`config.mk`:
```
export PLATFORM = asap7
export DESIGN_NAME = noc_packet_transmitter
export DESIGN_NICKNAME = d
export VERILOG_FILES = /design/src/rtl/noc_packet_transmitter.sv
export SDC_FILE = /design/constraint.sdc
export NUM_CORES = 1
export LEC_CHECK = 0
export BUFFER_PORTS_ARGS = -buffer_cell BUFx4_ASAP7_75t_R
export CAP_MARGIN = 20
export CORE_ASPECT_RATIO = 1.5
export CORE_MARGIN = 1.2
export CORE_UTILIZATION = 45
export CORNER = TC
export DETAILED_ROUTE_END_ITERATION = 12
export GPL_TIMING_DRIVEN = 0
export HOLD_SLACK_MARGIN = 15.0
export PLACE_DENSITY = 0.79
export REMOVE_ABC_BUFFERS = 1
export SYNTH_ARGS = -nofsm -noshare
export SYNTH_HDL_FRONTEND = slang
export SYNTH_SLANG_ARGS = --single-unit
```
`constraint.sdc`:
```
# times in ps, capacitances in fF
create_clock -name clk -period 240 [get_ports clk]
set_input_delay 24 -clock clk [delete_from_list [all_inputs] [get_ports clk]]
set_output_delay 24 -clock clk [all_outputs]
set_load 3 [all_outputs]
```
`src/rtl/noc_packet_transmitter.sv`:
```
// Endpoint packetizer: turns a packet request plus a payload beat stream into
// a header flit followed by payload flits on a valid/ready flit channel.
// The output flit is held in a single register stage that can reload on the
// same cycle it is accepted, so continuous flow sustains one flit per cycle.
module noc_packet_transmitter #(
    parameter int unsigned X_WIDTH     = 3,
    parameter int unsigned Y_WIDTH     = 3,
    parameter int unsigned DATA_WIDTH  = 32,
    parameter int unsigned MAX_PAYLOAD = 8,
    parameter int unsigned X           = 0,
    parameter int unsigned Y           = 0,
    localparam int unsigned LEN_WIDTH  = $clog2(MAX_PAYLOAD + 1)
) (
    input  logic                  clk,
    input  logic                  rst_n,
    input  logic                  req_valid,
    output logic                  req_ready,
    input  logic [X_WIDTH-1:0]    req_dest_x,
    input  logic [Y_WIDTH-1:0]    req_dest_y,
    input  logic [LEN_WIDTH-1:0]  req_length,
    input  logic                  payload_valid,
    output logic                  payload_ready,
    input  logic [DATA_WIDTH-1:0] payload_data,
    output logic                  flit_valid,
    input  logic                  flit_ready,
    output logic                  flit_type,
    output logic                  flit_tail,
    output logic [DATA_WIDTH-1:0] flit_data,
    output logic                  busy
);

    localparam int unsigned HDR_WIDTH = 2 * X_WIDTH + 2 * Y_WIDTH + LEN_WIDTH;

    typedef enum logic [1:0] {
        StIdle,
        StHeader,
        StPayload
    } state_e;

    state_e                state_q, state_d;
    logic [LEN_WIDTH-1:0]  remain_q, remain_d;
    logic                  flit_valid_q, flit_valid_d;
    logic                  flit_type_q, flit_type_d;
    logic                  flit_tail_q, flit_tail_d;
    logic [DATA_WIDTH-1:0] flit_data_q, flit_data_d;

    logic                  req_fire;
    logic                  payload_fire;
    logic                  flit_accept;
    logic                  out_free;
    logic [LEN_WIDTH-1:0]  len_clamped;
    logic [DATA_WIDTH-1:0] header_flit;

    // Handshake decode; payload_ready looks through to flit_ready so the
    // output register can be refilled in the cycle it drains.
    always_comb begin
        flit_accept   = flit_valid_q && flit_ready;
        out_free      = !flit_valid_q || flit_ready;
        req_ready     = (state_q == StIdle);
        busy          = (state_q != StIdle);
        payload_ready = (state_q != StIdle) && (remain_q != '0) && out_free;
        req_fire      = req_valid && req_ready;
        payload_fire  = payload_valid && payload_ready;
    end

    // Clamp the requested length and assemble the header flit, LSB first:
    // dest_x, dest_y, src_x, src_y, length; upper bits zero.
    always_comb begin
        len_clamped = req_length;
        if (req_length > LEN_WIDTH'(MAX_PAYLOAD)) begin
            len_clamped = LEN_WIDTH'(MAX_PAYLOAD);
        end
        header_flit = '0;
        header_flit[HDR_WIDTH-1:0] = {len_clamped, Y_WIDTH'(Y), X_WIDTH'(X),
                                      req_dest_y, req_dest_x};
    end

    // Next state, remaining-beat counter and output register loads.
    always_comb begin
        state_d      = state_q;
        remain_d     = remain_q;
        flit_valid_d = flit_valid_q;
        flit_type_d  = flit_type_q;
        flit_tail_d  = flit_tail_q;
        flit_data_d  = flit_data_q;

        // Accepted flit with nothing new behind it leaves a bubble.
        if (flit_accept) begin
            flit_valid_d = 1'b0;
        end

        unique case (state_q)
            StIdle: begin
                if (req_fire) begin
                    state_d      = StHeader;
                    remain_d     = len_clamped;
                    flit_valid_d = 1'b1;
                    flit_type_d  = 1'b1;
                    flit_tail_d  = (len_clamped == '0);
                    flit_data_d  = header_flit;
                end
            end
            StHeader: begin
                if (flit_accept) begin
                    state_d = (remain_q == '0) ? StIdle : StPayload;
                end
            end
            StPayload: begin
                if (flit_accept && flit_tail_q) begin
                    state_d = StIdle;
                end
            end
            default: state_d = StIdle;
        endcase

        // Only reachable outside StIdle, so never collides with a header load.
        if (payload_fire) begin
            flit_valid_d = 1'b1;
            flit_type_d  = 1'b0;
            flit_tail_d  = (remain_q == LEN_WIDTH'(1));
            flit_data_d  = payload_data;
            remain_d     = remain_q - LEN_WIDTH'(1);
        end
    end

    // State and output registers; reset drops any packet in flight.
    always_ff @(posedge clk or negedge rst_n) begin
        if (!rst_n) begin
            state_q      <= StIdle;
            remain_q     <= '0;
            flit_valid_q <= 1'b0;
            flit_type_q  <= 1'b0;
            flit_tail_q  <= 1'b0;
            flit_data_q  <= '0;
        end else begin
            state_q      <= state_d;
            remain_q     <= remain_d;
            flit_valid_q <= flit_valid_d;
            flit_type_q  <= flit_type_d;
            flit_tail_q  <= flit_tail_d;
            flit_data_q  <= flit_data_d;
        end
    end

    assign flit_valid = flit_valid_q;
    assign flit_type  = flit_type_q;
    assign flit_tail  = flit_tail_q;
    assign flit_data  = flit_data_q;

endmodule

```
# [Word-level counts from Yosys, hierarchy flattened]
# Cells that the tools add are included.
[word_totals] reg_bits=41 latch_bits=0 ramBits=0 romBits=0 inputBits=47 output_inout_bits=38 wordCells=53 mem_count=0
[classes] add_sub_neg=1 multipliers=0 div=0 order_cmp=1 n_eq_ne=6 shifts=0 mux=22 bitwise=0 n_reduce_logical=17
[op_table] cell="two-way mux 32 bit" n=3
[op_table] cell="two-way mux 4 bit" n=4
[op_table] cell="two-way mux 1 bit" n=10
[op_table] cell="logical NOT 4 bit" n=2
[op_table] cell="two-way mux 2 bit" n=4
[op_table] cell="logical AND 1 bit" n=6
[op_table] cell="one-hot mux 2 bit (3 select lines)" n=1
[op_table] cell="nonzero test 2 bit" n=3
[op_table] cell="equality test 4 x 1 -> 1 bit (second input constant)" n=1
[op_table] cell="> comparator 4 bit (second input constant)" n=1
[op_table] cell="inequality test 2 bit (second input constant)" n=2
[op_table] cell="nonzero test 4 bit" n=1
[op_table] cell="subtractor 4 x 1 -> 4 bit (second input constant)" n=1
[op_table] cell="AND reduction 3 bit" n=1
[op_table] cell="equality test 2 x 1 -> 1 bit (second input constant)" n=1
[op_table] cell="equality test 2 bit (second input constant)" n=1
[op_table] cell="logical NOT 2 bit" n=1
[op_table] cell="inequality test 2 x 1 -> 1 bit (second input constant)" n=1
[op_table] cell="AND reduction 2 bit" n=1
[op_table] cell="logical NOT 1 bit" n=1
[op_table] cell="logical OR 1 bit" n=1

# [Depth between registers and ports, before layout]
# Gate-level depths: netlist (run 1).
[logic_depth] word_depth=6 mapped_depth=7 depth_no_buf=5

# [Worst setup path after synthesis (run 1)]
# Ideal clock, no wire load.
[synth_path] path_kind="flip-flop to flip-flop" startpoint="register state_q[1]" endpoint="register flit_data_q[13] (netlist: flit_data[13])" setup_ps=23.9 arrival_time_ps=255.9 t_required_ps=216.1 setup_slack_ps=-39.8 path_stages_with_launch=8 path_buffers=2 period_less_slack_ps=279.8 cell_sequence="DFFASRHQNx1 NAND2x2 INVx4 OR4x1 BUFx6f BUFx12f OA211x2 AOI21x1"
[synth_between] elab_chain_len=6 elab_cells_between_ends=10 classes_between="mux (1); reduce/logical (9)"
[synth_lines] item="from (decl)" line_no="40" text="state_e state_q, state_d;"
[synth_lines] item="from (signal assigned)" line_no="129" text="state_q <= StIdle;"
[synth_lines] item="from (signal assigned)" line_no="136" text="state_q <= state_d;"
[synth_lines] item="nonzero test 2 bit (*)"
[synth_lines] item="named net busy" line_no="29" text="output logic busy"
[synth_lines] item="logical AND 1 bit (*) (2 in a row)" line_no="61" text="payload_ready = (state_q != StIdle) && (remain_q != '0) && out_free;"
[synth_lines] item="logical AND 1 bit (*)" line_no="63" text="payload_fire = payload_valid && payload_ready;"
[synth_lines] item="nonzero test 2 bit (no source line)"
[synth_lines] item="AND reduction 2 bit (no source line)"
[synth_lines] item="to (signal assigned)" line_no="141" text="flit_data_q <= flit_data_d;"
[synth_lines] item="to (decl)" line_no="45" text="logic [DATA_WIDTH-1:0] flit_data_q, flit_data_d;"
# The timed path passes the listed nets; every way through them passes the cells marked *.
# A chain may end at the register's enable or synchronous reset.

# [Worst setup path after layout (run 1)]
[layout_path] startpoint="register state_q[0]" endpoint="output port payload_ready"
[layout_between] elab_chain_len=3
[layout_lines] item="nonzero test 2 bit" line_no="61"
[layout_lines] item="logical AND 1 bit (2 in a row)" line_no="61"
[layout_lines] item="to (decl)" line_no="22" text="output logic payload_ready,"
# Every way passes these cells.

==> results of run 1 <==
[flip-flops by register name, summed over array words and instances, names as in the netlist]
name,count
flit_data,32
flit_tail,1
flit_valid,1
flit_type,1
remain_q,4
state_q,2
[layout by cell type (no fill, tap or decap), drive strengths merged]
| master | instances |
|---|---|
| AOI221 | 1 |
| NAND2 | 2 |
| OR2 | 2 |
| AOI21 | 4 |
| AND4 | 2 |
| BUF | 194 |
| INV | 49 |
| AO32 | 1 |
| AND2 | 5 |
| OR4 | 2 |
| NOR2 | 8 |
| AO21 | 22 |
| AO221 | 11 |
| XOR2 | 1 |
| OA21 | 2 |
| OA211 | 3 |
| AND3 | 33 |
| TIEHI | 41 |
| OAI21 | 1 |
| OR3 | 7 |
| NAND3 | 3 |
| DFFASRHQN | 41 |
[power groups by stage]
| stage | sequential, mW | clock [mW] | combinational [mW] |
|---|---|---|---|
| finish | 0.382 | 0.132 | 0.893 |
| CTS | 0.382 | 0.131 | 0.874 |
| floorplan | 0.399 | 0 | 0.464 |
| global placement | 0.403 | 0 | 0.700 |
| detailed placement | 0.405 | 0 | 0.706 |
| global route | 0.388 | 0.137 | 0.926 |
[final timing paths]
check / end / slack (ps) / cells past startpoint
setup / recovery: payload_ready / -13 / 5
setup reg to reg: flit_data[0] / -12 / 6
hold reg to reg: flit_type / 71 / 2
min in group asynchronous: flit_data[11] / 34 / 3
max in group asynchronous: flit_data[5] / 162 / 3
hold / removal: remain_q[2] / 18 / 4
[cell families (layout without fill, tap and decap cells)]
kind of cell    Yosys count  in the layout  share of synthesized area
buf+inv                  60            243                      0.114
flops                    41             41                      0.535
compound gates           45             45                      0.172
other cells               1             41                    0.00151
xor+xnor                  1              1                    0.00552
simple gates             55             64                      0.172
[per-layer routing]
metal / up-vias / part of all wire / GRT usage
M3: 262 / 0.54 / 0.223
M2: 1571 / 0.27 / 0.179
M7: - / 0 / 0
M1: 1100 / - / -
M4: 73 / 0.11 / 0.0294
M5: 0 / 0.084 / 0.0483
M6: 0 / 0 / 0
[tightest hold or removal path, cell delays in order]
cell and delay (ps):
BUFx2 15, BUFx4 25, AOI21x1 15, AOI221x1 14
[layout make-up]
type / instances / share of cell area
Multi-Input combinational cell: 110 / 0.233
Tie cell: 41 / 0.0352
Inverter: 49 / 0.0432
Sequential cell: 41 / 0.305
Tap cell: 70 / 0.0400
Timing Repair Buffer: 186 / 0.326
Clock buffer: 8 / 0.0180
[what timing repair did]
item	4_1_cts	5_1_grt
gates cloned	8	1
resized for setup	22	2
pin swaps	17	14
setup endpoints to repair	40	39
endpoints found under the hold margin	79	4
hold buffers	82	4
setup buffers	15	1
[through the flow]
step / instances / setup WS [ps] / util
floorplan: 232 / -112 / -
global placement: 386 / -139 / 0.658
detailed placement: 386 / -138 / 0.658
CTS: 499 / -13.0 / 0.824
global route: 505 / -20.7 / 0.833
finish: 505 / -12.6 / 0.833
==> impl_metrics.yaml, run 1 <==
setup_path:
  cp_slowest_cell: "DFFASRHQNx1"
  critical_path.max_stage_delay_ps: 75
  r2r-start: "state_q[0]"
  crit_path_start_kind: "flop"
  crit_required_ps: 216
  end_kind: "output pin"
  cp_cell_sequence: "NAND2x2, INVx4, OR3x2, INVx2, BUFx6f"
  critical_path.top_delay_family: "flip-flops"
  cp_max_fo: 3
  startpoint: "state_q[0]"
  crit_type: "reg2out"
  path_buf_inv: 3
  crit_arrival_ps: 229
clock_network:
  clock_sink_count: 41
  tritoncts: "done"
  cts_buffers: 5
  clk_path_buf_depth: 2
  clk_pin_slew_ps: 39
  cts_max_level: 2
  clkLatencyLatePin_ps: 54
  cts-root-buf: "BUFx2"
routing:
  drt_iter0_markers: 55
  ant_nets: 0
  num_vias: 3006
  wl_m4_um: 96
  m2_length_um: 244
  viasPerCell: 5.95
  wl_per_cell_um: 1.77
  wirelength_um: 896
  first_pass_iters: 4
  wl_m3_um: 480
  drc_errors: 0
finish:
  n_fill_cell: 268
  final_area_um2: 51.0
  layout.nets: 481
  area_growth_pct: 75.7
  n_antenna_cell: 0
  multiInputGateArea_um2: 11.9
  regArea_um2: 15.5
  drive_above_1_share: 0.513
logic_synthesis:
  synth_top_cell_area_share: 0.535
  synth_common_cells: "48 x INVx1, 41 x DFFASRHQNx1, 33 x AND3x1, 22 x AO21x1, 11 x AO221x1"
  ys.warnings.count: 1
  yosysSeqAreaShare: 0.535
  ys.flop_type: "DFFASRHQNx1"
  avgSynthCellArea_um2: 0.143
  syn_area_um2: 29.0
  syn-instance-count: 203
  synth-seq-cells: 41
  synth_area_leaders: "DFFASRHQNx1 54%, AND3x1 9.9%, INVx1 7.2%, AO21x1 6.6%, AO221x1 5.5%"
  synthArstFlopShare: 1.00
  synth.distinct_cells: 28
  synth.most_common_cell: "INVx1"
  synth_area_leader_cell: "DFFASRHQNx1"
floorplanning:
  dieArea_um2: 110
  die_height_um: 12.2
  core_um2: 61.2
  rows: 35
  die_w_um: 8.96
  ios: 85
  initial_core_util: 0.474
sta:
  drv_slew: 0
  skew_ps: 5.93
  finalHoldViolations: 0
  setup-tns-final_ps: -249
  setup_viol_count_final: 37
  period_share: 1.05
  slew_headroom: 0.430
  fin_crit_ps: 253
  worst_pin_slew_ps: 182
  whs_ps: 17.7
  fin_ws_ps: -12.6
  fmax_mhz: 3960
  rsz0062_at_grt: "yes"
pwr:
  vdd.ir_drop.worst_mv: 5.89
  power_mw: 1.41
  p_leak_nw: 38.4
  p_sw_mw: 0.544
  seqPwrFrac: 0.272
  swShare: 0.386
  clockPowerShare: 0.094
  p_int_mw: 0.864
  powerDensity_nw_per_um2: 27600
  comb_power_share: 0.635
global_routing:
  overflow: 0
  grt_max_degree: 42
  groute.usage.overall: 0.0992
  grt_pass1_wl_mm: 1.36
  grt_pass1_vias: 2866
placed_design:
  place_area_um2: 40.3
  globalplace.congestion: 0.511
  place_hpwl_um: 486
  io_buffers: 84
run_status:
  outcome: "complete, but fails checks"
  violations: "setup timing"
flow_run:
  cap_violations: 0
worst_hold_path:
  hold_path_startpoint: "req_length[2]"
  hold_path.class: "in2reg"
Note: power is estimated with default switching activity, not from simulation.
==> inputs of run 2 (changes only) <==
--- a/config.mk
+++ b/config.mk
@@ -12,7 +12,6 @@
 export CORE_UTILIZATION = 45
 export CORNER = TC
 export DETAILED_ROUTE_END_ITERATION = 12
-export GPL_TIMING_DRIVEN = 0
 export HOLD_SLACK_MARGIN = 15.0
 export PLACE_DENSITY = 0.79
 export REMOVE_ABC_BUFFERS = 1
==> impl_metrics.yaml, run 2 (same netlist as run 1, synthesis figures left out) <==
run_status:
  outcome: "complete, but fails checks"
  violations: "setup timing"
clock_network:
  cts-root-buf: "BUFx2"
  clk_pin_slew_ps: 33
  cts_buffers: 5
  clkLatencyLatePin_ps: 52
  tritoncts: "done"
  clock_sink_count: 41
  cts_max_level: 2
  clk_path_buf_depth: 2
pwr:
  vdd.ir_drop.worst_mv: 6.17
  comb_power_share: 0.636
  powerDensity_nw_per_um2: 26700
  p_leak_nw: 37.8
  clockPowerShare: 0.075
  p_int_mw: 0.828
  seqPwrFrac: 0.290
  swShare: 0.376
  p_sw_mw: 0.499
  power_mw: 1.33
finish:
  final_cells: 498
  final_area_um2: 49.6
  fin_util: 0.810
  drive_above_1_share: 0.495
  area_growth_pct: 71.0
  layout_common_cells: "92 x BUFx2, 83 x BUFx4, 48 x INVx1"
  layout.nets: 475
  largest_reg_flops: 32
  final_common_cell: "BUFx2"
  n_antenna_cell: 0
routing:
  ant_nets: 0
  wirelength_um: 799
  wl_m3_um: 431
  wl_m4_um: 75
  m2_length_um: 220
  wl_per_cell_um: 1.60
  first_pass_iters: 4
  viasPerCell: 5.66
  drt_iter0_markers: 71
  drc_errors: 0
  num_vias: 2819
sta:
  skew_ps: 4.79
  finalHoldViolations: 0
  slew_headroom: 0.456
  worst_pin_slew_ps: 174
  period_share: 1.04
  drv_slew: 0
  setup_viol_count_final: 11
  rsz0062_at_grt: "yes"
  fin_crit_ps: 249
  fin_ws_ps: -9.46
  fmax_mhz: 4010
  whs_ps: 19.4
floorplanning:
  die_w_um: 8.96
  dieArea_um2: 110
  rows: 35
  initial_core_util: 0.474
  core_um2: 61.2
  ios: 85
  die_height_um: 12.2
placed_design:
  place_area_um2: 41.8
  io_buffers: 84
  globalplace.congestion: 0.522
  post-place-cells: 402
  place_hpwl_um: 541
flow_run:
  cap_violations: 0
global_routing:
  grt_pass1_vias: 2720
  overflow: 0
  grt_max_degree: 42
  groute.usage.overall: 0.0877
  grt_pass1_wl_mm: 1.22
worst_hold_path:
  hold_path.class: "in2reg"
setup_path:
  crit_type: "reg2reg"
  crit_path_start_kind: "flop"
  crit_required_ps: 276
  crit_arrival_ps: 285
  cp_max_fo: 8
  end_kind: "flop"
run 2: final timing paths:
kind / startpoint / end / slack [ps] / cells after the start
worst max-delay path: state_q[0] / flit_data[13] / -9 / 6
worst min-delay path: req_dest_x[1] / flit_data[1] / 19 / 3
min in group asynchronous: rst_n / flit_data[11] / 35 / 3
worst max register to register: state_q[0] / flit_data[13] / -9 / 6
worst min register to register: flit_type / flit_type / 71 / 2
max in group asynchronous: rst_n / flit_type / 165 / 3
run 2: what timing repair did:
action | CTS | global route
endpoints found under the hold margin | 76 | 9
setup buffers | 2 | 0
gates resized for setup | 10 | 6
hold buffers | 77 | 9
endpoints found under the setup margin | 35 | 38
gates cloned | 0 | 1
pin swaps | 2 | 21
run 2: worst max-delay path, stage by stage, from the launching register on:
cell and delay, ps:
DFFASRHQNx1 74, NAND2x2 25, INVx4 9, OR4x1 44, BUFx6f 27, OA211x2 39, AOI21x1 13
run 2: layout make-up:
type / instances / area [µm²]
fill: 286 / 11.6
timing repair buffer: 189 / 17.1
inverter: 49 / 2.19
clock buffer: 7 / 0.612
sequential: 41 / 15.5
tie: 41 / 1.79
tap: 70 / 2.04
multi-input combinational: 101 / 10.3
run 2: metal layers:
metal | track usage | up-vias | share of wire
M5 | 0.0502 | 0 | 0.090
M1 | - | 1076 | -
M7 | 0 | - | 0
M4 | 0.0267 | 67 | 0.094
M3 | 0.198 | 218 | 0.54
M6 | 0 | 0 | 0
M2 | 0.150 | 1458 | 0.28
run 2: through the flow:
stage | TNS, ps | setup slack (ps)
floorplan | -2833 | -112
global placement | -40.6 | -5.31
detailed placement | -114 | -9.38
CTS | -22.6 | -10.8
global route | -130 | -18.0
finish | -42.3 | -9.46
run 2: power by group through the flow:
stage | Clock, mW | Sequential (mW) | Combinational, mW
6_report | 0.0993 | 0.384 | 0.843
5_1_grt | 0.105 | 0.389 | 0.875
4_1_cts | 0.101 | 0.385 | 0.822
3_5_place_dp | 0 | 0.393 | 0.772
3_3_place_gp | 0 | 0.391 | 0.767
2_1_floorplan | 0 | 0.399 | 0.464
==> inputs of run 3 (changes only) <==
--- a/config.mk
+++ b/config.mk
@@ -8,7 +8,7 @@
 export BUFFER_PORTS_ARGS = -buffer_cell BUFx4_ASAP7_75t_R
 export CAP_MARGIN = 20
 export CORE_ASPECT_RATIO = 1.5
-export CORE_MARGIN = 1.2
+export CORE_MARGIN = 1
 export CORE_UTILIZATION = 45
 export CORNER = TC
 export DETAILED_ROUTE_END_ITERATION = 12
==> impl_metrics.yaml, run 3 (same netlist as run 1, synthesis figures left out) <==
run_status:
  outcome: "complete, but fails checks"
  violations: "setup timing"
floorplanning:
  initial_core_util: 0.461
  die_w_um: 8.56
  core_um2: 63.0
  ios: 85
  die_height_um: 11.8
  rows: 36
  dieArea_um2: 101
finish:
  layout_common_cells: "92 x BUFx2, 83 x BUFx4, 48 x INVx1"
  largest_reg_flops: 32
  layout.nets: 475
  area_growth_pct: 72.4
  final_common_cell: "BUFx2"
  n_antenna_cell: 0
  drive_above_1_share: 0.497
pwr:
  p_sw_mw: 0.505
  power_mw: 1.36
  swShare: 0.372
  p_int_mw: 0.854
  clockPowerShare: 0.095
  powerDensity_nw_per_um2: 27200
  seqPwrFrac: 0.284
  p_leak_nw: 38.4
  vdd.ir_drop.worst_mv: 5.73
  comb_power_share: 0.620
clock_network:
  cts-root-buf: "BUFx2"
  clkLatencyLatePin_ps: 54
  tritoncts: "done"
  cts_max_level: 2
  clk_pin_slew_ps: 37
  clk_path_buf_depth: 2
  clock_sink_count: 41
  cts_buffers: 5
setup_path:
  crit_required_ps: 216
  cp_slowest_cell: "DFFASRHQNx1"
  cp_cell_sequence: "NAND2x2, INVx4, OR3x1, INVx1, BUFx6f"
  end_kind: "output pin"
  crit_type: "reg2out"
  crit_arrival_ps: 234
  critical_path.max_stage_delay_ps: 76
  crit_path_start_kind: "flop"
  cp_max_fo: 3
routing:
  viasPerCell: 5.65
  first_pass_iters: 4
  drt_iter0_markers: 79
  drc_errors: 0
  ant_nets: 0
  wirelength_um: 803
  wl_per_cell_um: 1.60
  num_vias: 2832
global_routing:
  groute.usage.overall: 0.0984
  grt_pass1_wl_mm: 1.28
  grt_pass1_vias: 2746
  m2_usage: 0.178
  grt.busiest_layer: "M3"
  globalRoutem4Util: 0.0242
  overflow: 0
  grt_max_degree: 42
  grt_util_m3: 0.229
sta:
  finalHoldViolations: 0
  worst_pin_slew_ps: 183
  period_share: 1.07
  slew_headroom: 0.430
  fin_ws_ps: -17.7
  skew_ps: 5.16
  rsz0062_at_grt: "yes"
  fmax_mhz: 3880
  fin_crit_ps: 258
  setup_viol_count_final: 39
  drv_slew: 0
flow_run:
  cap_violations: 0
placed_design:
  place_hpwl_um: 501
  io_buffers: 84
  globalplace.congestion: 0.519
  pre_cts_ws_ps: -15.5
worst_hold_path:
  hold_path.class: "in2reg"
run 3: cell count changes in the layout (fill, tap and decap cells not counted), sizes merged:
cell  delta
BUF      +1
run 3: routing by layer:
metal  part of all wire  vias to the layer above  wire length [µm]
M7                    0                        -                 0
M6                    0                        0                 0
M5                0.077                        0                62
M4                0.081                       65                65
M3                 0.55                      204               438
M2                 0.29                     1487               236
M1                    -                     1076                 -
run 3: layout make-up:
| class | count | area [µm²] |
|---|---|---|
| timing repair buffer | 189 | 17.2 |
| tap | 72 | 2.10 |
| clock buffer | 8 | 0.919 |
| inverter | 49 | 2.19 |
| fill | 290 | 12.9 |
| multi-input combinational | 101 | 10.3 |
| sequential | 41 | 15.5 |
| tie | 41 | 1.79 |
run 3: critical path: cells and delay by family (launching register included):
family | cells | cell delay, ps
AND/OR/NAND/NOR | 2 | 59
flip-flops | 1 | 76
buffers and inverters | 3 | 43
run 3: worst paths after layout:
path | end | depth (start not counted) | start | slack [ps]
worst max-delay path | payload_ready | 5 | state_q[0] | -18
worst min-delay path | flit_data[13] | 5 | payload_data[13] | 23
worst max register to register | flit_data[27] | 6 | remain_q[0] | -16
worst min register to register | flit_data[12] | 2 | flit_data[12] | 71
max in group asynchronous | flit_data[26] | 3 | rst_n | 161
min in group asynchronous | flit_data[4] | 3 | rst_n | 33
run 3: repair_timing:
action                     CTS  global route
setup buffers                3             0
hold buffers                83             4
setup endpoints to repair   38            39
gates cloned                 0             1
pin swaps                    7             2
gates resized for setup     12             2
hold endpoints to repair    78             4
run 3: metrics by stage:
step / setup TNS (ps) / hold slack (ps) / util / cell area (µm²) / std cells
2_1_floorplan: -2833 / 2.84 / - / 29.7 / 232
3_3_place_gp: -179 / 47.2 / 0.663 / 41.8 / 402
3_5_place_dp: -273 / 47.0 / 0.663 / 41.8 / 402
4_1_cts: -169 / 15.2 / 0.788 / 49.6 / 496
5_1_grt: -534 / 20.2 / 0.794 / 50.0 / 501
6_report: -360 / 22.6 / 0.794 / 50.0 / 501
run 3: power by group through the flow:
stage / Sequential, mW / Clock (mW) / Combinational [mW]
after floorplan: 0.399 / 0 / 0.464
after global placement: 0.394 / 0 / 0.759
after detailed placement: 0.396 / 0 / 0.763
after CTS: 0.385 / 0.131 / 0.828
after global routing: 0.391 / 0.137 / 0.874
final: 0.387 / 0.130 / 0.843
